This run uses the IHP SG13G2 PDK with a modified .lib file. The gates' delay, capacitance and power values were changed, so the results differ from those of the original IHP SG13G2. The other PDK files (.lef, .gds, wire RC) are unchanged.

`src/rtl/s27_seq_pkg.sv`:
```
// ---------------------------------------------------------------------------
// s27_seq_pkg
// Shared types, constants and next-state helpers for the s27 self-test
// sequencer: FSM state enum, MISR polynomial, init vector, LFSR taps and
// widths.
// Optional feature macro used by the block: S27_SEQ_ABORT_EN.
// ---------------------------------------------------------------------------
package s27_seq_pkg;

    typedef enum logic [1:0] {
        IDLE  = 2'd0,
        INIT  = 2'd1,
        RUN   = 2'd2,
        CHECK = 2'd3
    } seq_state_e;

    localparam int          SIG_W       = 8;
    localparam int          LFSR_W      = 4;
    localparam int          CNT_W       = 8;
    localparam int          LFSR_TAP_HI = 3;
    localparam int          LFSR_TAP_LO = 2;
    localparam logic [7:0]  MISR_POLY   = 8'h1D;
    localparam logic [3:0]  INIT_VEC    = 4'b1111;

    // One MISR step: shift left, fold the polynomial back in when the MSB
    // falls off, then absorb the serial input bit in the LSB.
    function automatic logic [SIG_W-1:0] misr_next(input logic [SIG_W-1:0] sig,
                                                   input logic             din);
        logic [SIG_W-1:0] fb;
        fb = sig[SIG_W-1] ? MISR_POLY : 8'h00;
        return {sig[SIG_W-2:0], 1'b0} ^ fb ^ {{(SIG_W-1){1'b0}}, din};
    endfunction

    // Fibonacci LFSR step; maximal length (period 15), never reaches zero
    // from a nonzero seed.
    function automatic logic [LFSR_W-1:0] lfsr_next(input logic [LFSR_W-1:0] l);
        return {l[LFSR_W-2:0], l[LFSR_TAP_HI] ^ l[LFSR_TAP_LO]};
    endfunction

endpackage

```
`src/rtl/s27_test_sequencer_if.sv`:
```
// ---------------------------------------------------------------------------
// s27_test_sequencer_if
// Bundles the sequencer's control/result signals and the s27 core hookup.
//   start       : begin sequence (sampled in IDLE)
//   golden_sig  : expected signature (sampled in CHECK)
//   dut_g17     : G17 output of the s27 core
//   dut_pi      : drives {G3,G2,G1,G0} of the s27 core
//   busy/done/pass/signature : status and result
//   abort/aborted : present only when S27_SEQ_ABORT_EN is defined
// Modport slave is the sequencer; master is the environment around it.
// ---------------------------------------------------------------------------
interface s27_test_sequencer_if;
    import s27_seq_pkg::*;

    logic             start;
    logic [SIG_W-1:0] golden_sig;
    logic             dut_g17;
    logic [3:0]       dut_pi;
    logic             busy;
    logic             done;
    logic             pass;
    logic [SIG_W-1:0] signature;
`ifdef S27_SEQ_ABORT_EN
    logic             abort;
    logic             aborted;
`endif

    modport slave (
        input  start, golden_sig, dut_g17,
`ifdef S27_SEQ_ABORT_EN
        input  abort,
        output aborted,
`endif
        output dut_pi, busy, done, pass, signature
    );

    modport master (
        output start, golden_sig, dut_g17,
`ifdef S27_SEQ_ABORT_EN
        output abort,
        input  aborted,
`endif
        input  dut_pi, busy, done, pass, signature
    );

endinterface

```
`src/rtl/s27_seq_misr.sv`:
```
// ---------------------------------------------------------------------------
// s27_seq_misr
// 8-bit serial-input signature register for compacting the s27 G17 output.
//   CK    : clock, rising edge
//   RN    : asynchronous active-low reset (signature -> 0)
//   i_clr : synchronous clear, has priority over i_en
//   i_en  : absorb i_din on this edge
//   i_din : serial input bit
//   o_sig : current signature (registered)
// ---------------------------------------------------------------------------
module s27_seq_misr
    import s27_seq_pkg::*;
(
    input  logic             CK,
    input  logic             RN,
    input  logic             i_clr,
    input  logic             i_en,
    input  logic             i_din,
    output logic [SIG_W-1:0] o_sig
);

    logic [SIG_W-1:0] r_sig;

    // Signature register: clear, compact, or hold.
    always_ff @(posedge CK or negedge RN) begin
        if (!RN) begin
            r_sig <= 8'h00;
        end else if (i_clr) begin
            r_sig <= 8'h00;
        end else if (i_en) begin
            r_sig <= misr_next(r_sig, i_din);
        end else begin
            r_sig <= r_sig;
        end
    end

    assign o_sig = r_sig;

endmodule

```
`src/rtl/s27_test_sequencer.sv`:
```
// ---------------------------------------------------------------------------
// s27_test_sequencer
// Self-test sequencer for the s27 benchmark core: holds the init vector for
// INIT_CYCLES cycles, applies NUM_PATTERNS LFSR patterns while compacting
// G17 into a MISR, then compares against golden_sig and pulses done.
//   CK   : clock, rising edge
//   RN   : asynchronous active-low reset
//   bus  : s27_test_sequencer_if.slave (start, golden_sig, dut_g17 in;
//          dut_pi, busy, done, pass, signature out)
// Optional: S27_SEQ_ABORT_EN adds abort/aborted to the interface; abort
// while busy returns to IDLE with no done pulse and pulses aborted.
// ---------------------------------------------------------------------------
module s27_test_sequencer
    import s27_seq_pkg::*;
#(
    parameter int          INIT_CYCLES  = 2,
    parameter int          NUM_PATTERNS = 64,
    parameter logic [3:0]  LFSR_SEED    = 4'h1
)(
    input  logic                 CK,
    input  logic                 RN,
    s27_test_sequencer_if.slave  bus
);

    localparam logic [CNT_W-1:0] INIT_LAST = CNT_W'(INIT_CYCLES - 1);
    localparam logic [CNT_W-1:0] PAT_LAST  = CNT_W'(NUM_PATTERNS - 1);

    seq_state_e        r_state;
    logic [LFSR_W-1:0] r_lfsr;
    logic [CNT_W-1:0]  r_cnt;
    logic [3:0]        r_dut_pi;
    logic              r_busy;
    logic              r_done;
    logic              r_pass;
    logic [SIG_W-1:0]  w_sig;
    logic              w_misr_clr;
    logic              w_misr_en;
    logic              w_abort_hit;

    // Abort qualification; abort only matters while a sequence is active.
    always_comb begin
        w_abort_hit = 1'b0;
`ifdef S27_SEQ_ABORT_EN
        if (bus.abort && (r_state != IDLE)) begin
            w_abort_hit = 1'b1;
        end else begin
            w_abort_hit = 1'b0;
        end
`endif
    end

    // MISR control: clear when a start is accepted, compact during RUN.
    always_comb begin
        w_misr_clr = (r_state == IDLE) && bus.start;
        w_misr_en  = (r_state == RUN) && !w_abort_hit;
    end

    s27_seq_misr u_misr (
        .CK    (CK),
        .RN    (RN),
        .i_clr (w_misr_clr),
        .i_en  (w_misr_en),
        .i_din (bus.dut_g17),
        .o_sig (w_sig)
    );

    // Sequencer FSM with registered core stimulus and status outputs.
    always_ff @(posedge CK or negedge RN) begin
        if (!RN) begin
            r_state  <= IDLE;
            r_lfsr   <= LFSR_SEED;
            r_cnt    <= 8'd0;
            r_dut_pi <= 4'b0000;
            r_busy   <= 1'b0;
            r_done   <= 1'b0;
            r_pass   <= 1'b0;
        end else begin
            r_done <= 1'b0;
            if (w_abort_hit) begin
                r_state  <= IDLE;
                r_lfsr   <= LFSR_SEED;
                r_cnt    <= 8'd0;
                r_dut_pi <= 4'b0000;
                r_busy   <= 1'b0;
                r_pass   <= 1'b0;
            end else begin
                case (r_state)
                    IDLE: begin
                        if (bus.start) begin
                            r_state  <= INIT;
                            r_cnt    <= 8'd0;
                            r_dut_pi <= INIT_VEC;
                            r_busy   <= 1'b1;
                            r_pass   <= 1'b0;
                        end else begin
                            r_dut_pi <= 4'b0000;
                        end
                    end
                    INIT: begin
                        if (r_cnt == INIT_LAST) begin
                            r_state  <= RUN;
                            r_cnt    <= 8'd0;
                            r_lfsr   <= LFSR_SEED;
                            r_dut_pi <= LFSR_SEED;
                        end else begin
                            r_cnt    <= r_cnt + 8'd1;
                        end
                    end
                    RUN: begin
                        // The pattern for the next cycle is the advanced LFSR,
                        // so dut_pi always equals r_lfsr during RUN.
                        r_lfsr <= lfsr_next(r_lfsr);
                        if (r_cnt == PAT_LAST) begin
                            r_state  <= CHECK;
                            r_cnt    <= 8'd0;
                            r_dut_pi <= 4'b0000;
                        end else begin
                            r_cnt    <= r_cnt + 8'd1;
                            r_dut_pi <= lfsr_next(r_lfsr);
                        end
                    end
                    CHECK: begin
                        r_pass   <= (w_sig == bus.golden_sig);
                        r_done   <= 1'b1;
                        r_busy   <= 1'b0;
                        r_state  <= IDLE;
                        r_dut_pi <= 4'b0000;
                    end
                    default: begin
                        r_state  <= IDLE;
                        r_cnt    <= 8'd0;
                        r_dut_pi <= 4'b0000;
                        r_busy   <= 1'b0;
                    end
                endcase
            end
        end
    end

`ifdef S27_SEQ_ABORT_EN
    logic r_aborted;

    // One-cycle acknowledge of an accepted abort.
    always_ff @(posedge CK or negedge RN) begin
        if (!RN) begin
            r_aborted <= 1'b0;
        end else begin
            r_aborted <= w_abort_hit;
        end
    end

    assign bus.aborted = r_aborted;
`endif

    assign bus.dut_pi    = r_dut_pi;
    assign bus.busy      = r_busy;
    assign bus.done      = r_done;
    assign bus.pass      = r_pass;
    assign bus.signature = w_sig;

endmodule
```
`src/flat_wrapper.sv`:
```
// flat-port wrapper written by rule: the top's interface ports become plain ports
module s27_test_sequencer_flat import s27_seq_pkg::*;
#(
    parameter int          INIT_CYCLES  = 2,
    parameter int          NUM_PATTERNS = 64,
    parameter logic [3:0]  LFSR_SEED    = 4'h1
)
  (CK, RN, bus_start, bus_golden_sig, bus_dut_g17, bus_dut_pi, bus_busy, bus_done, bus_pass, bus_signature);
  s27_test_sequencer_if bus_i ();
  input  logic CK;
  input  logic RN;
  input wire logic [$bits(bus_i.start)-1:0] bus_start;
  input wire logic [$bits(bus_i.golden_sig)-1:0] bus_golden_sig;
  input wire logic [$bits(bus_i.dut_g17)-1:0] bus_dut_g17;
  output wire logic [$bits(bus_i.dut_pi)-1:0] bus_dut_pi;
  output wire logic [$bits(bus_i.busy)-1:0] bus_busy;
  output wire logic [$bits(bus_i.done)-1:0] bus_done;
  output wire logic [$bits(bus_i.pass)-1:0] bus_pass;
  output wire logic [$bits(bus_i.signature)-1:0] bus_signature;
  assign bus_i.start = bus_start;
  assign bus_i.golden_sig = bus_golden_sig;
  assign bus_i.dut_g17 = bus_dut_g17;
  assign bus_dut_pi = bus_i.dut_pi;
  assign bus_busy = bus_i.busy;
  assign bus_done = bus_i.done;
  assign bus_pass = bus_i.pass;
  assign bus_signature = bus_i.signature;
  s27_test_sequencer #(.INIT_CYCLES(INIT_CYCLES), .NUM_PATTERNS(NUM_PATTERNS), .LFSR_SEED(LFSR_SEED)) u_core (.CK(CK), .RN(RN), .bus(bus_i));
endmodule
```
`config.mk`:
```
export PLATFORM = ihp-sg13g2
export DESIGN_NAME = s27_test_sequencer_flat
export DESIGN_NICKNAME = d
export VERILOG_FILES = /design/src/rtl/s27_seq_pkg.sv /design/src/rtl/s27_test_sequencer_if.sv /design/src/rtl/s27_seq_misr.sv /design/src/rtl/s27_test_sequencer.sv /design/src/flat_wrapper.sv
export SDC_FILE = /design/constraint.sdc
export NUM_CORES = 1
export LEC_CHECK = 0
export ABC_AREA = 1
export BUFFER_PORTS_ARGS = -buffer_cell sg13g2_buf_2
export CORE_UTILIZATION = 55
export CTS_CLUSTER_SIZE = 5
export DETAILED_ROUTE_END_ITERATION = 8
export LIB_FILES = /design/modified/sg13g2_stdcell_typ_1p20V_25C.lib
export PLACE_DENSITY_LB_ADDON = 0.1
export SLEW_MARGIN = 10
export SYNTH_ARGS = -nofsm -noshare
export SYNTH_HDL_FRONTEND = slang
export SYNTH_SLANG_ARGS = --single-unit
export TNS_END_PERCENT = 20
```
`constraint.sdc`:
```
create_clock -name CK -period 1 [get_ports CK]
set_input_delay 0.2 -clock CK [delete_from_list [all_inputs] [get_ports CK]]
set_output_delay 0.2 -clock CK [all_outputs]
set_load 0.02 [all_outputs]
```
`ihp-sg13g2_excerpts/config.mk`:
```
# From ihp-sg13g2/config.mk (excerpt)
# A value set with ?= is a default, which the design's own settings replace.
export DONT_USE_CELLS += \
sg13g2_lgcp_1 \
sg13g2_sighold \
sg13g2_slgcp_1 \
sg13g2_dfrbp_2
export CORE_MARGIN ?= 17.5
export PLACE_DENSITY ?= 0.65
export MIN_ROUTING_LAYER    ?= Metal2
export MAX_ROUTING_LAYER    ?= Metal5
```
`ihp-sg13g2_excerpts/tech.lef`:
```
# From ihp-sg13g2/lef/sg13g2_tech.lef (excerpt)
LAYER Metal1
  TYPE ROUTING ;
  DIRECTION HORIZONTAL ;
  PITCH 0.42 ;
  WIDTH 0.16 ;
END Metal1
LAYER Metal2
  TYPE ROUTING ;
  DIRECTION VERTICAL ;
  PITCH 0.48 ;
  WIDTH 0.20 ;
END Metal2
LAYER Metal3
  TYPE ROUTING ;
  DIRECTION HORIZONTAL ;
  PITCH 0.42 ;
  WIDTH 0.20 ;
END Metal3
LAYER Metal4
  TYPE ROUTING ;
  DIRECTION VERTICAL ;
  PITCH 0.48 ;
  WIDTH 0.20 ;
END Metal4
LAYER Metal5
  TYPE ROUTING ;
  DIRECTION HORIZONTAL ;
  PITCH 0.42 ;
  WIDTH 0.20 ;
END Metal5
# From ihp-sg13g2/lef/sg13g2_stdcell.lef (excerpt)
SITE CoreSite
  CLASS CORE ;
  SIZE 0.48 BY 3.78 ;
END CoreSite
```
`ihp-sg13g2_excerpts/setRC.tcl`:
```
# From ihp-sg13g2/setRC.tcl (excerpt)
# kohm/um and pF/um, for estimates until the routed wires are extracted.
set_layer_rc -layer Metal2 -resistance 2.53519E-03 -capacitance 1.69121E-04
set_layer_rc -layer Metal3 -resistance 1.54329E-03 -capacitance 1.82832E-04
set_layer_rc -layer Metal4 -resistance 6.31424E-04 -capacitance 1.66454E-04
set_layer_rc -layer Metal5 -resistance 6.84051E-04 -capacitance 8.57431E-05
set_wire_rc -signal -resistance 2.07259E-03 -capacitance 1.73072E-04
set_wire_rc -clock -resistance 2.48603E-03 -capacitance 1.44812E-04
```
`ihp-sg13g2_excerpts/modified/cells.lib`:
```
/* Modified .lib (not the original IHP SG13G2 values) */
/* Excerpt of the modified library that the flow read. Cells: for some kinds of gate, the type with
   the most instances after synthesis (run 1). Some cells of the worst setup path after layout (run
   1) are included. Some of that path's arcs have their delay table, with only the index points near
   the path's slews and loads. Further tables are examples, with their first few index points only.
   Other cells, attributes and tables are omitted. */
/* /design/modified/sg13g2_stdcell_typ_1p20V_25C.lib (modified) */
library (sg13g2_stdcell_typ_1p20V_25C) {
  delay_model : table_lookup;
  capacitive_load_unit (1,pf);
  leakage_power_unit : "1pW";
  time_unit : "1ns";
  voltage_unit : "1V";
  nom_voltage : 1.2;
  power_lut_template (POWER_7x7ds1) {
    variable_1 : input_transition_time;
    variable_2 : total_output_net_capacitance;
  }
  lu_table_template (TIMING_DELAY_7x7ds1) {
    variable_1 : input_net_transition;
    variable_2 : total_output_net_capacitance;
  }
  power_lut_template (passive_POWER_7x1ds1) {
    variable_1 : input_transition_time;
  }
  cell (sg13g2_a21oi_1) {
    area : 9.072;
    cell_leakage_power : 113.332;
    pin (Y) {
      direction : "output";
      function : "!((A1*A2)+B1)";
      max_capacitance : 0.3;
      timing () {
        related_pin : "A1";
        timing_sense : negative_unate;
        timing_type : combinational;
        cell_rise (TIMING_DELAY_7x7ds1) {
          index_1 ("0.0186, 0.0966");
          index_2 ("0.001, 0.0234");
          values ( \
            "0.0567613, 0.216231", \
            "0.0879038, 0.255506" \
          );
        }
      }
    }
    pin (A1) {
      direction : "input";
      capacitance : 0.00289336;
    }
    pin (A2) {
      direction : "input";
      capacitance : 0.00292751;
    }
    pin (B1) {
      direction : "input";
      capacitance : 0.00276316;
    }
  }
  cell (sg13g2_and2_1) {
    area : 9.072;
    cell_leakage_power : 79.8138;
    pin (X) {
      direction : "output";
      function : "(A*B)";
      max_capacitance : 0.3;
      timing () {
        related_pin : "A";
        timing_sense : positive_unate;
        timing_type : combinational;
        cell_rise (TIMING_DELAY_7x7ds1) {
          index_1 ("0.0186, 0.0966, 0.174");
          index_2 ("0.001, 0.0234, 0.039");
          values ( \
            "0.0609937, 0.124275, 0.164482", \
            "0.0906082, 0.154785, 0.194922", \
            "0.110042, 0.174979, 0.215324" \
          );
        }
      }
    }
    pin (A) {
      direction : "input";
      capacitance : 0.00310192;
    }
    pin (B) {
      direction : "input";
      capacitance : 0.00309407;
    }
  }
  cell (sg13g2_buf_2) {
    area : 9.072;
    cell_leakage_power : 139.79;
    pin (X) {
      direction : "output";
      function : "A";
      max_capacitance : 0.6;
      timing () {
        related_pin : "A";
        timing_sense : positive_unate;
        timing_type : combinational;
        cell_rise (TIMING_DELAY_7x7ds1) {
          index_1 ("0.0186, 0.0966");
          index_2 ("0.001, 0.0468");
          values ( \
            "0.044294, 0.0996996", \
            "0.0738716, 0.130131" \
          );
        }
      }
    }
    pin (A) {
      direction : "input";
      capacitance : 0.00298596;
    }
  }
  cell (sg13g2_dfrbpq_1) {
    area : 48.9888;
    cell_leakage_power : 387.992;
    pin (Q) {
      direction : "output";
      function : "IQ";
      max_capacitance : 0.3;
      timing () {
        related_pin : "CLK";
        timing_sense : non_unate;
        timing_type : rising_edge;
        cell_rise (TIMING_DELAY_7x7ds1) {
          index_1 ("0.0186, 0.0966, 0.174");
          index_2 ("0.039, 0.0648");
          values ( \
            "0.190708, 0.242454", \
            "0.218256, 0.269745", \
            "0.236643, 0.288124" \
          );
        }
      }
    }
    pin (CLK) {
      direction : "input";
      capacitance : 0.00252041;
      internal_power () {
        rise_power (passive_POWER_7x1ds1) {
          index_1 ("0.0186, 0.0966");
          values ( \
            "0.00839557, 0.00810198" \
          );
        }
      }
    }
    pin (D) {
      direction : "input";
      capacitance : 0.00129185;
    }
    pin (RESET_B) {
      direction : "input";
      capacitance : 0.00462886;
    }
    ff (IQ,IQN) {
      clear : "RESET_B'";
      clocked_on : "CLK";
      next_state : "D";
    }
  }
  cell (sg13g2_inv_1) {
    area : 5.4432;
    cell_leakage_power : 42.2121;
    pin (Y) {
      direction : "output";
      function : "!(A)";
      max_capacitance : 0.3;
    }
    pin (A) {
      direction : "input";
      capacitance : 0.00326889;
    }
  }
  cell (sg13g2_inv_4) {
    area : 10.8864;
    pin (Y) {
      direction : "output";
      function : "!(A)";
      max_capacitance : 1.2;
      timing () {
        related_pin : "A";
        timing_sense : negative_unate;
        timing_type : combinational;
        cell_fall (TIMING_DELAY_7x7ds1) {
          index_1 ("0.0966, 0.174, 0.3294");
          index_2 ("0.001, 0.0936");
          values ( \
            "0.0402952, 0.148273", \
            "0.0503167, 0.19105", \
            "0.062817, 0.255093" \
          );
        }
      }
    }
    pin (A) {
      direction : "input";
      capacitance : 0.0127921;
    }
  }
  cell (sg13g2_nand2_1) {
    area : 7.2576;
    cell_leakage_power : 43.0602;
    pin (Y) {
      direction : "output";
      function : "!(A*B)";
      max_capacitance : 0.3;
      timing () {
        related_pin : "A";
        timing_sense : negative_unate;
        timing_type : combinational;
        cell_rise (TIMING_DELAY_7x7ds1) {
          index_1 ("0.0186, 0.0966");
          index_2 ("0.001, 0.0234, 0.039");
          values ( \
            "0.0274888, 0.105101, 0.157416", \
            "0.0528838, 0.156711, 0.210892" \
          );
        }
      }
    }
    pin (A) {
      direction : "input";
      capacitance : 0.00297251;
    }
    pin (B) {
      direction : "input";
      capacitance : 0.00306746;
    }
  }
  cell (sg13g2_nor2_1) {
    area : 7.2576;
    cell_leakage_power : 61.3634;
    pin (Y) {
      direction : "output";
      function : "!(A+B)";
      max_capacitance : 0.3;
      internal_power () {
        related_pin : "B";
        rise_power (POWER_7x7ds1) {
          index_1 ("0.0186, 0.0966, 0.174");
          index_2 ("0.001, 0.0234, 0.039");
          values ( \
            "0.00109499, 0.00129979, 0.00130102", \
            "0.00105409, 0.00117563, 0.00119304", \
            "0.00112963, 0.00116478, 0.00117412" \
          );
        }
      }
    }
    pin (A) {
      direction : "input";
      capacitance : 0.00386166;
    }
    pin (B) {
      direction : "input";
      capacitance : 0.00370721;
    }
  }
  cell (sg13g2_nor2b_1) {
    area : 9.072;
    pin (Y) {
      direction : "output";
      function : "!(A+!B_N)";
      max_capacitance : 0.3;
      timing () {
        related_pin : "B_N";
        timing_sense : positive_unate;
        timing_type : combinational;
        cell_rise (TIMING_DELAY_7x7ds1) {
          index_1 ("0.0966, 0.174");
          index_2 ("0.001, 0.0234, 0.039");
          values ( \
            "0.0706374, 0.15878, 0.219128", \
            "0.0850826, 0.173346, 0.233672" \
          );
        }
      }
    }
    pin (A) {
      direction : "input";
      capacitance : 0.00371282;
    }
    pin (B_N) {
      direction : "input";
      capacitance : 0.00287773;
    }
  }
  cell (sg13g2_o21ai_1) {
    area : 9.072;
    cell_leakage_power : 112.71;
    pin (Y) {
      direction : "output";
      function : "!((A1+A2)*B1)";
      max_capacitance : 0.3;
      timing () {
        related_pin : "A2";
        timing_sense : negative_unate;
        timing_type : combinational;
        cell_rise (TIMING_DELAY_7x7ds1) {
          index_1 ("0.0186, 0.0966");
          index_2 ("0.001, 0.0234");
          values ( \
            "0.0473719, 0.175255", \
            "0.0711969, 0.204114" \
          );
        }
      }
      internal_power () {
        related_pin : "B1";
        rise_power (POWER_7x7ds1) {
          index_1 ("0.0186, 0.0966, 0.174");
          index_2 ("0.001, 0.0234, 0.039");
          values ( \
            "0.00132913, 0.00173218, 0.0017262", \
            "0.00120876, 0.00154695, 0.00157753", \
            "0.00132513, 0.00143342, 0.00154043" \
          );
        }
      }
    }
    pin (A1) {
      direction : "input";
      capacitance : 0.00323669;
    }
    pin (A2) {
      direction : "input";
      capacitance : 0.00320698;
    }
    pin (B1) {
      direction : "input";
      capacitance : 0.00308124;
    }
  }
  cell (sg13g2_xor2_1) {
    area : 14.5152;
    cell_leakage_power : 175.576;
    pin (X) {
      direction : "output";
      function : "(A^B)";
      max_capacitance : 0.3;
      timing () {
        related_pin : "A";
        timing_sense : non_unate;
        timing_type : combinational;
        cell_rise (TIMING_DELAY_7x7ds1) {
          index_1 ("0.0186, 0.0966, 0.174");
          index_2 ("0.001, 0.0234");
          values ( \
            "0.0663606, 0.215454", \
            "0.0986937, 0.252857", \
            "0.11848, 0.284342" \
          );
        }
      }
    }
    pin (A) {
      direction : "input";
      capacitance : 0.00586018;
    }
    pin (B) {
      direction : "input";
      capacitance : 0.00523832;
    }
  }
}
```
The following results are with the modified .lib, not the original.
# Cells and area after synthesis (run 1), for the excerpt's cell types
# cell count area_um2
set synth_cells_by_type {}
lappend synth_cells_by_type {dfrbpq_1 29 1420.7}
lappend synth_cells_by_type {nor2_1 27 196.0}
lappend synth_cells_by_type {o21ai_1 26 235.9}
lappend synth_cells_by_type {inv_1 25 136.1}
lappend synth_cells_by_type {nand2_1 14 101.6}
lappend synth_cells_by_type {nor2b_1 10 90.7}
lappend synth_cells_by_type {xor2_1 4 58.1}
lappend synth_cells_by_type {a21oi_1 4 36.3}
lappend synth_cells_by_type {inv_4 2 21.8}
lappend synth_cells_by_type {and2_1 1 9.1}
lappend synth_cells_by_type {buf_2 1 9.1}
lappend synth_cells_by_type {{other types (11)} 34 359.3}
lappend synth_cells_by_type {{all cells} 177 2674.4}

# Worst setup path after layout (run 1), arc by arc
# Extracted parasitics: loads include the wires, and delays are computed at the effective capacitance, not at the whole load.
dict set report layout_launch {
  kind {reg-to-reg}
  launch_clk_at_ns 0.1776
}
# cell arc edge_in_out input_wire_delay_ns input_transition_ns load_cap_pF arc_delay_ns
set layout_arcs {}
lappend layout_arcs {dfrbpq_1 {CLK -> Q} {rise -> rise} 0.0000 0.0371 0.0448 0.2086}
lappend layout_arcs {inv_4 {A -> Y} {rise -> fall} 0.0003 0.1340 0.0098 0.0568}
lappend layout_arcs {nor2_1 {B -> Y} {fall -> rise} 0.0001 0.0392 0.0180 0.0965}
lappend layout_arcs {nor2b_1 {B_N -> Y} {rise -> rise} 0.0001 0.1100 0.0236 0.1621}
lappend layout_arcs {inv_2 {A -> Y} {rise -> fall} 0.0002 0.1383 0.0272 0.1182}
lappend layout_arcs {o21ai_1 {A2 -> Y} {fall -> rise} 0.0007 0.0908 0.0043 0.0892}
dict set report layout_path_end {
  arrival_time_ns 0.9104
  required_ns 1.0835
  path_slack_ns 0.1730
}

The following results are with the modified .lib, not the original.
==> out/qor.yml, run 1 <==
run_status:
  status: "finished clean"
timing:
  hold_violations: 0
  fmax_mhz: 1210
  setup_tns_ns: 0
  worstMarginPinSlew_ns: 0.199
  skew_ns: 0.00581
  setup_viol: 0
  finalMaxSlewViolations: 0
  rsz0062_at_grt: "false"
  fin_crit_ns: 0.827
  min_period_over_period_pct: 82.7
  drv_fanout: 0
  slew-limit-headroom_pct: 92.1
clock_network:
  ctsResizeCount: 0
  clk_pin_slew_ns: 0.04
  clkLatencyLatePin_ns: 0.18
  postCtsHoldBufs: 0
  clock_sinks: 29
  post-cts-setup-buffer-count: 0
  h-tree-depth: 3
  clockBufferDepth: 2
  cts_tree: "built"
  cts-root-buf: "buf_2"
  cts_buffers: 9
setup_path:
  ff2ff_path_depth: 5
  cp_max_fo: 5
  cp_data_required_time_ns: 1.08
  crit_type: "reg2reg"
  startpoint_type: "flip-flop"
  crit_chain: "inv_4 -> nor2_1 -> nor2b_1 -> inv_2 -> o21ai_1"
  cpMaxStageDelayCell: "dfrbpq_1"
  crit_arrival_ns: 0.91
  timing.rr.start: "u_core.r_state[0]$_DFFE_PN0P_"
  cp-end-kind: "flip-flop"
  cpPeakStageDelay_ns: 0.21
  reg2reg_slack_ns: 0.17
  regToRegEndpoint: "u_core.bus.dut_pi[3]$_DFFE_PN0P_"
floorplanning:
  rows: 18
  core_sq_mm: 0.00470
  die_h_um: 105
  io_pins: 27
  die-area_sq_mm: 0.0110
  initial_utilization_pct: 56.9
  taps: 0
  fp.dieW_um: 105
detailed_routing:
  route.vias.total: 1237
  wl_metal3_mm: 1.92
  route.detailed.drc: 0
  wl_mm: 4.62
  detail-route-antenna-nets: 0
  wl_metal2_mm: 2.46
  wire_per_inst_um: 21.0
  via_per_inst: 5.62
  firstDrtPassIters: 4
  drtIter0Drc: 77
  wl_metal4_um: 233
global_routing:
  grtUsageTotal_pct: 6.49
  grt_pass1_wl_mm: 7.52
  grt_overflow_total: 0
  grt_pass1_vias: 1287
  grt_max_degree: 9
  antenna_found_initial: 0
yosys:
  syn_nets: 189
  ys_seq_elements: 29
  seq_area_frac_synth_pct: 53.1
  yosysWarningCount: 1
  syn_inst: 177
  syn_avg_cell_area_sq_um: 15.1
  netlist_area_sq_mm: 0.00267
  synth.distinct_cells: 22
power_and_ir_drop:
  fin_total_pwr_mw: 3.15
  power-per-cell-area_mw_per_mm2: 1030
  vdd_drop_max_mv: 13.0
  power_leakage_nw: 74.5
layout:
  n_antenna_cell: 0
  layout_commonest_cell: "buf_2"
  final_cell_mix: "buf_2, dfrbpq_1, nor2_1"
  nets: 231
  fillers: 250
  drive_gt1_share_pct: 23.2
  area_growth_pct: 14.0
job:
  maxCapViolations: 0
worst_hold_path:
  hp-class: "in2async"
place:
  gp_congestion: 0.484
  hpwl_mm: 3.62
  port-buffer-count: 26
-- cells in the mapped netlist --
library cell  instances  area (sq um)
nor3_2                4          65.3
inv_1                25           136
nor4_1                1          10.9
inv_4                 2          21.8
inv_2                 5          36.3
nor4_2                1          21.8
nand2b_1              1          9.07
nand3_1               3          27.2
nor2_1               27           196
buf_2                 1          9.07
nor3_1               13           118
nand2_1              14           102
nand3b_1              1          12.7
o21ai_1              26           236
xnor2_1               1          14.5
dfrbpq_1             29          1420
nand2_2               1          10.9
nor2b_1              10          90.7
nor2_2                3          32.7
and2_1                1          9.07
xor2_1                4          58.1
a21oi_1               4          36.3
-- flip-flops by register name, summed over array words and instances (netlist names) --
name and cells:
u_core.r_state 2, u_core.r_cnt 8, u_core.bus.dut_pi 4, u_core.bus.busy 1, u_core.r_lfsr 4, u_core.bus.pass 1
u_core.u_misr.o_sig 8, u_core.bus.done 1
-- through the flow --
| stage | cell area [sq um] | util, % | setup slack (ns) | hold slack, ns | std cells |
|---|---|---|---|---|---|
| 2_1_floorplan | 2670 | - | 0.307 | 0.202 | 177 |
| 3_3_place_gp | 2940 | 62.6 | 0.219 | 0.209 | 208 |
| 3_5_place_dp | 2940 | 62.6 | 0.189 | 0.217 | 208 |
| 4_1_cts | 3050 | 64.8 | 0.183 | 0.179 | 220 |
| 5_1_grt | 3050 | 64.8 | 0.0625 | 0.168 | 220 |
| 6_report | 3050 | 64.8 | 0.173 | 0.185 | 220 |
-- how the worst max path moves through the flow --
stage	from	endpoint	slack, ns	cells past startpoint
2_1_floorplan	u_core.r_state[0]$_DFFE_PN0P_	u_core.bus.pass$_DFFE_PN0P_	0.31	8
3_3_place_gp	bus_start	u_core.u_misr.o_sig[4]$_DFFE_PN0P_	0.22	6
3_5_place_dp	u_core.r_state[0]$_DFFE_PN0P_	u_core.bus.dut_pi[1]$_DFFE_PN0P_	0.19	5
4_1_cts	u_core.r_state[0]$_DFFE_PN0P_	u_core.bus.dut_pi[1]$_DFFE_PN0P_	0.18	5
5_1_grt	u_core.r_state[0]$_DFFE_PN0P_	u_core.r_cnt[2]$_DFFE_PN0P_	0.06	7
6_report	u_core.r_state[0]$_DFFE_PN0P_	u_core.bus.dut_pi[3]$_DFFE_PN0P_	0.17	5
-- where the power goes --
group          internal (mW)  switching (mW)
registers               1.57           0.192
clock network          0.120           0.250
logic                  0.237           0.780
total                   1.92            1.22
-- final cells by class --
cell class | count | area [sq um] | share of cell area, %
flip-flops and latches | 29 | 1420 | 46.6
clock buffers | 12 | 103 | 3.39
inverters | 32 | 194 | 6.37
repair buffers | 32 | 279 | 9.17
multi-input cells | 115 | 1050 | 34.5
-- critical path, delay by kind of cell (launching register included) --
family                 cells  cell delay (ns)
AOI/OAI and AO/OA          1             0.09
buffers and inverters      2             0.18
and+or+nand+nor            2             0.26
DFF                        1             0.21
-- metal layers --
layer,part of all wire [%],global-route usage (%)
Metal2,53,17.5
Metal5,0,0
Metal3,42,9.35
Metal4,5.0,0.226
-- kinds of logic after synthesis --
family,synth area share [%]
simple gates,26.4
flops,53.1
buf+inv,7.60
compound gates,10.2
xor+xnor,2.71
No activity file was read; power rests on OpenSTA's default activity.
==> inputs of run 2 (changes only) <==
--- a/config.mk
+++ b/config.mk
@@ -5,9 +5,9 @@
 export SDC_FILE = /design/constraint.sdc
 export NUM_CORES = 1
 export LEC_CHECK = 0
-export ABC_AREA = 1
+export ABC_AREA = 0
 export BUFFER_PORTS_ARGS = -buffer_cell sg13g2_buf_2
-export CORE_UTILIZATION = 55
+export CORE_UTILIZATION = 56
 export CTS_CLUSTER_SIZE = 5
 export DETAILED_ROUTE_END_ITERATION = 8
 export LIB_FILES = /design/modified/sg13g2_stdcell_typ_1p20V_25C.lib
==> constraint.sdc (replaced) <==
create_clock -name CK -period 0.85 [get_ports CK]
set_input_delay 0.17 -clock CK [delete_from_list [all_inputs] [get_ports CK]]
set_output_delay 0.17 -clock CK [all_outputs]
set_load 0.02 [all_outputs]
The following results are with the modified .lib, not the original.
==> out/qor.yml, run 2 <==
yosys:
  syn_inst: 174
  synth.distinct_cells: 32
  seq_area_frac_synth_pct: 49.8
  ys_seq_elements: 29
  synthFlopType: "dfrbpq_1"
  yosys.cell_count.top_type: "dfrbpq_1"
  syn_avg_cell_area_sq_um: 16.4
  netlist_area_sq_mm: 0.00285
  synth_area_leaders: "dfrbpq_1, xor2_1, nand3_1"
  syn_nets: 186
  yosysTopAreaCellShare_pct: 49.8
  yosysWarningCount: 1
  synth_common_cells: "dfrbpq_1, inv_1, nand3_1, a22oi_1, xor2_1"
  yosysTopAreaCell: "dfrbpq_1"
timing:
  slew-limit-headroom_pct: 90.7
  drv_fanout: 0
  min_period_over_period_pct: 101
  finalMaxSlewViolations: 0
  hold_violations: 0
  setup_viol: 2
  fin_crit_ns: 0.855
  rsz0062_at_grt: "true"
  fmax_mhz: 1170
  skew_ns: 0.00628
  timing.final.ws_setup_ns: -0.00501
  worstMarginPinSlew_ns: 0.234
  setup_tns_ns: -0.00715
  holdWs_ns: 0.173
floorplanning:
  io_pins: 27
  fp.dieW_um: 106
  rows: 18
  taps: 0
  initial_utilization_pct: 59.0
  core_sq_mm: 0.00483
  die_h_um: 106
  die-area_sq_mm: 0.0113
setup_path:
  crit_chain: "and4_2 -> nand4_1 -> o21ai_1 -> a221oi_1"
  startpoint_type: "flip-flop"
  cpPeakStageDelay_ns: 0.21
  cpLargestDelayFamily: "simple AND/OR/NAND/NOR gates"
  crit_arrival_ns: 0.92
  crit_buf_inv: 0
  cpMaxStageDelayCell: "and4_2"
  cp_max_fo: 5
  cp-end-kind: "flip-flop"
  crit_type: "reg2reg"
  cp_data_required_time_ns: 0.92
worst_hold_path:
  hp-class: "in2async"
layout:
  area_growth_pct: 20.2
  final_cell_mix: "buf_1, buf_2, dfrbpq_1"
  n_antenna_cell: 0
  fin_cells: 238
  final_core_util_pct: 70.9
  nets: 249
  layout_commonest_cell: "buf_1"
  drive_gt1_share_pct: 21.8
  final_cell_area_sq_mm: 0.00343
job:
  maxCapViolations: 0
global_routing:
  grtUsageTotal_pct: 7.06
  grt_overflow_total: 0
  grt_max_degree: 9
  grt_pass1_vias: 1467
  antenna_found_initial: 0
  grt_pass1_wl_mm: 8.70
clock_network:
  clockBufferDepth: 2
  clk_pin_slew_ns: 0.03
  cts_tree: "built"
  h-tree-depth: 3
  clock_sinks: 29
  clkLatencyLatePin_ns: 0.17
  postCtsHoldBufs: 0
  cts_buffers: 9
  cts-root-buf: "buf_4"
detailed_routing:
  firstDrtPassIters: 4
  via_per_inst: 6.44
  route.detailed.drc: 0
  route.vias.total: 1533
  wl_mm: 5.54
  wire_per_inst_um: 23.3
  detail-route-antenna-nets: 0
  drtIter0Drc: 98
power_and_ir_drop:
  power_leakage_nw: 69.4
  combPwrFrac_pct: 3.0
  clock_power_share_pct: 28.5
  seqPwrFrac_pct: 68.5
  switchingPower_mw: 0.377
  vdd_drop_max_mv: 4.45
  fin_total_pwr_mw: 2.02
  power-per-cell-area_mw_per_mm2: 590
  p_int_mw: 1.65
  swShare_pct: 18.6
place:
  gp_congestion: 0.449
  placed_area_sq_mm: 0.00322
  hpwl_mm: 4.03
  post-place-ws_ns: -0.0274
  place_inst: 221
  port-buffer-count: 26
run_status:
  violations: "negative setup slack"
  status: "complete, but fails checks"
-- run 2: path summary, 6_finish.rpt --
path,from,to,slack (ns),depth (start not counted)
max in group asynchronous,RN,u_core.r_cnt[3]$_DFFE_PN0P_,0.46,2
setup reg to reg,u_core.r_cnt[2]$_DFFE_PN0P_,u_core.r_cnt[7]$_DFFE_PN0P_,-0.005,4
setup / recovery,u_core.r_cnt[2]$_DFFE_PN0P_,u_core.r_cnt[7]$_DFFE_PN0P_,-0.005,4
hold / removal,RN,u_core.r_cnt[2]$_DFFE_PN0P_,0.17,1
min in group CK,bus_start,u_core.r_state[0]$_DFFE_PN0P_,0.23,3
hold reg to reg,u_core.bus.pass$_DFFE_PN0P_,u_core.bus.pass$_DFFE_PN0P_,0.23,2
-- run 2: worst register-to-register path: cells and delay by family (launching register included) --
kind	cells	stage delay, ns
DFF	1	0.14
AOI/OAI and AO/OA	2	0.20
and+or+nand+nor	2	0.41
-- run 2: area by class of cell --
| cell class | instances | area, sq um |
|---|---|---|
| timing repair buffer | 59 | 483 |
| multi-input combinational | 119 | 1260 |
| sequential | 29 | 1430 |
| clock buffer | 12 | 152 |
| fill | 240 | 1410 |
| inverter | 19 | 105 |
-- run 2: power by group through the flow --
stage | Clock, mW | Combinational (mW) | Sequential, mW
finish | 0.576 | 0.0606 | 1.39
global route | 0.643 | 0.0674 | 1.39
CTS | 0.588 | 0.0611 | 1.39
detailed placement | 0 | 0.0608 | 1.40
global placement | 0 | 0.0586 | 1.40
floorplan | 0 | 0.0172 | 1.40
-- run 2: kinds of logic (layout without fill, tap and decap cells) --
group / count (synthesis) / in the layout / synth area share, %
muxes: 1 / 1 / 0.700
and+or+nand+nor: 65 / 65 / 21.4
AOI/OAI and AO/OA: 40 / 40 / 15.3
buffers and inverters: 26 / 90 / 6.17
DFF: 29 / 29 / 49.8
xor gates and xnor gates: 13 / 13 / 6.62
-- run 2: metal layers --
metal | GRT usage [%] | vias to the layer above | wire, um
Metal5 | 0 | - | 0
Metal4 | 0 | 0 | 272
Metal3 | 10.1 | 82 | 2300
Metal2 | 19.3 | 686 | 2960
Metal1 | - | 765 | -
-- run 2: timing repair --
| item | 4_1_cts | 5_1_grt |
|---|---|---|
| endpoints found under the hold margin | 0 | 0 |
| endpoints found under the setup margin | 3 | 13 |
| pin swaps | 6 | 11 |
| gates resized for setup | 2 | 6 |
| setup buffers | 0 | 5 |
==> inputs of run 3 (changes only) <==
--- a/config.mk
+++ b/config.mk
@@ -7,6 +7,7 @@
 export LEC_CHECK = 0
 export ABC_AREA = 0
 export BUFFER_PORTS_ARGS = -buffer_cell sg13g2_buf_2
+export CORE_ASPECT_RATIO = 1.2
 export CORE_UTILIZATION = 56
 export CTS_CLUSTER_SIZE = 5
 export DETAILED_ROUTE_END_ITERATION = 8
The following results are with the modified .lib, not the original.
==> out/qor.yml, run 3 (synthesized netlist as in run 2, its figures left out) <==
detailed_routing:
  detail-route-antenna-nets: 0
  wl_mm: 5.44
  wl_metal3_mm: 2.12
  drtIter0Drc: 144
  wl_metal4_um: 245
  wire_per_inst_um: 22.4
  via_per_inst: 6.19
  route.detailed.drc: 0
  route.vias.total: 1503
  top_layer: "Metal4"
  wl_metal2_mm: 3.07
  firstDrtPassIters: 4
power_and_ir_drop:
  power_leakage_nw: 71.4
  vdd_drop_max_mv: 14.3
  power-per-cell-area_mw_per_mm2: 579
clock_network:
  cts-root-buf: "buf_4"
  postCtsHoldBufs: 0
  cts_tree: "built"
  clock_sinks: 29
  clk_pin_slew_ns: 0.03
  clockBufferDepth: 2
  cts_buffers: 9
  clkLatencyLatePin_ns: 0.17
  h-tree-depth: 3
place:
  hpwl_mm: 4.22
  gp_congestion: 0.509
  place_inst: 224
  port-buffer-count: 26
timing:
  skew_ns: 0.00441
  worstMarginPinSlew_ns: 0.308
  finalMaxSlewViolations: 0
  holdWs_ns: 0.176
  drv_fanout: 0
  hold_violations: 0
  fin_crit_ns: 0.859
  setup_viol: 1
  slew-limit-headroom_pct: 87.7
  min_period_over_period_pct: 101
  rsz0062_at_grt: "true"
  fmax_mhz: 1160
  timing.final.ws_setup_ns: -0.00921
floorplanning:
  io_pins: 27
  die-area_sq_mm: 0.0113
  fp.dieW_um: 100
  core_sq_mm: 0.00490
  rows: 20
  die_h_um: 113
  taps: 0
  initial_utilization_pct: 58.2
global_routing:
  grt_pass1_wl_mm: 8.87
  grt_overflow_total: 0
  grt_max_degree: 9
  grtUsageTotal_pct: 7.29
  antenna_found_initial: 0
  grt_pass1_vias: 1474
run_status:
  violations: "negative setup slack"
  status: "complete, but fails checks"
layout:
  final_cell_mix: "buf_2, buf_1, dfrbpq_1"
  drive_gt1_share_pct: 24.3
  n_antenna_cell: 0
  ff_latch_area_sq_mm: 0.00143
  multi_input_area_sq_mm: 0.00127
  fin_cells: 243
  layout_commonest_cell: "buf_2"
  nets: 254
  fillers: 234
  area_growth_pct: 22.1
setup_path:
  cp_data_required_time_ns: 0.90
  cp-end-kind: "flip-flop"
  crit_type: "reg2reg"
  cp_max_fo: 6
  crit_arrival_ns: 0.91
  startpoint_type: "flip-flop"
worst_hold_path:
  hp-class: "in2async"
job:
  maxCapViolations: 0
## run 3: cell count changes in the layout (fill, tap and decap cells not counted), sizes merged
cell,change
buf,+5
## run 3: final cells by class
class | count | area share (%)
Sequential cell | 29 | 41.1
Multi-Input combinational cell | 119 | 36.4
Timing Repair Buffer | 64 | 15.1
Clock buffer | 12 | 4.38
Inverter | 19 | 3.02
## run 3: stage by stage
step	setup slack, ns	utilization, %	total power [mW]	setup TNS (ns)	cell area (sq um)
2_1_floorplan	0.0154	-	1.42	0	2850
3_5_place_dp	-0.0794	66.3	1.46	-0.157	3250
3_3_place_gp	-0.00659	66.3	1.46	-0.00659	3250
6_report	-0.00921	71.1	2.01	-0.00921	3480
5_1_grt	-0.0424	71.1	2.08	-0.121	3480
4_1_cts	0.00146	69.9	2.02	0	3420
## run 3: path summary, 6_finish.rpt
path | from | end | slack, ns | cells after the start
worst max-delay path | u_core.r_cnt[1]$_DFFE_PN0P_ | u_core.r_cnt[7]$_DFFE_PN0P_ | -0.009 | 4
worst min-delay path | RN | u_core.u_misr.o_sig[0]$_DFFE_PN0P_ | 0.18 | 1
worst max register to register | u_core.r_cnt[1]$_DFFE_PN0P_ | u_core.r_cnt[7]$_DFFE_PN0P_ | -0.009 | 4
worst min register to register | u_core.bus.pass$_DFFE_PN0P_ | u_core.bus.pass$_DFFE_PN0P_ | 0.23 | 2
max in group asynchronous | RN | u_core.r_cnt[5]$_DFFE_PN0P_ | 0.47 | 2
min in group CK | u_core.bus.pass$_DFFE_PN0P_ | u_core.bus.pass$_DFFE_PN0P_ | 0.23 | 2
## run 3: critical path, stage by stage, from the launching register on
cell and delay [ns]:
dfrbpq_2 0.15, and4_2 0.20, buf_2 0.09, nand3_1 0.10, a221oi_1 0.20
## run 3: where the power goes
part           total (mW)  switching, mW  internal [mW]
sequential           1.39        0.00385           1.38
clock               0.566          0.323          0.243
combinational      0.0618         0.0410         0.0208
total                2.01          0.367           1.65
## run 3: per-layer routing
| layer | global-route usage, % | up-vias |
|---|---|---|
| Metal3 | 10.8 | 55 |
| Metal1 | - | 776 |
| Metal4 | 0.172 | 0 |
| Metal2 | 19.2 | 672 |
| Metal5 | 0 | - |
## run 3: what timing repair did
item	in CTS	in global routing
resized for setup	5	10
pin swaps	2	17
setup endpoints to repair	6	18
setup buffers	2	5
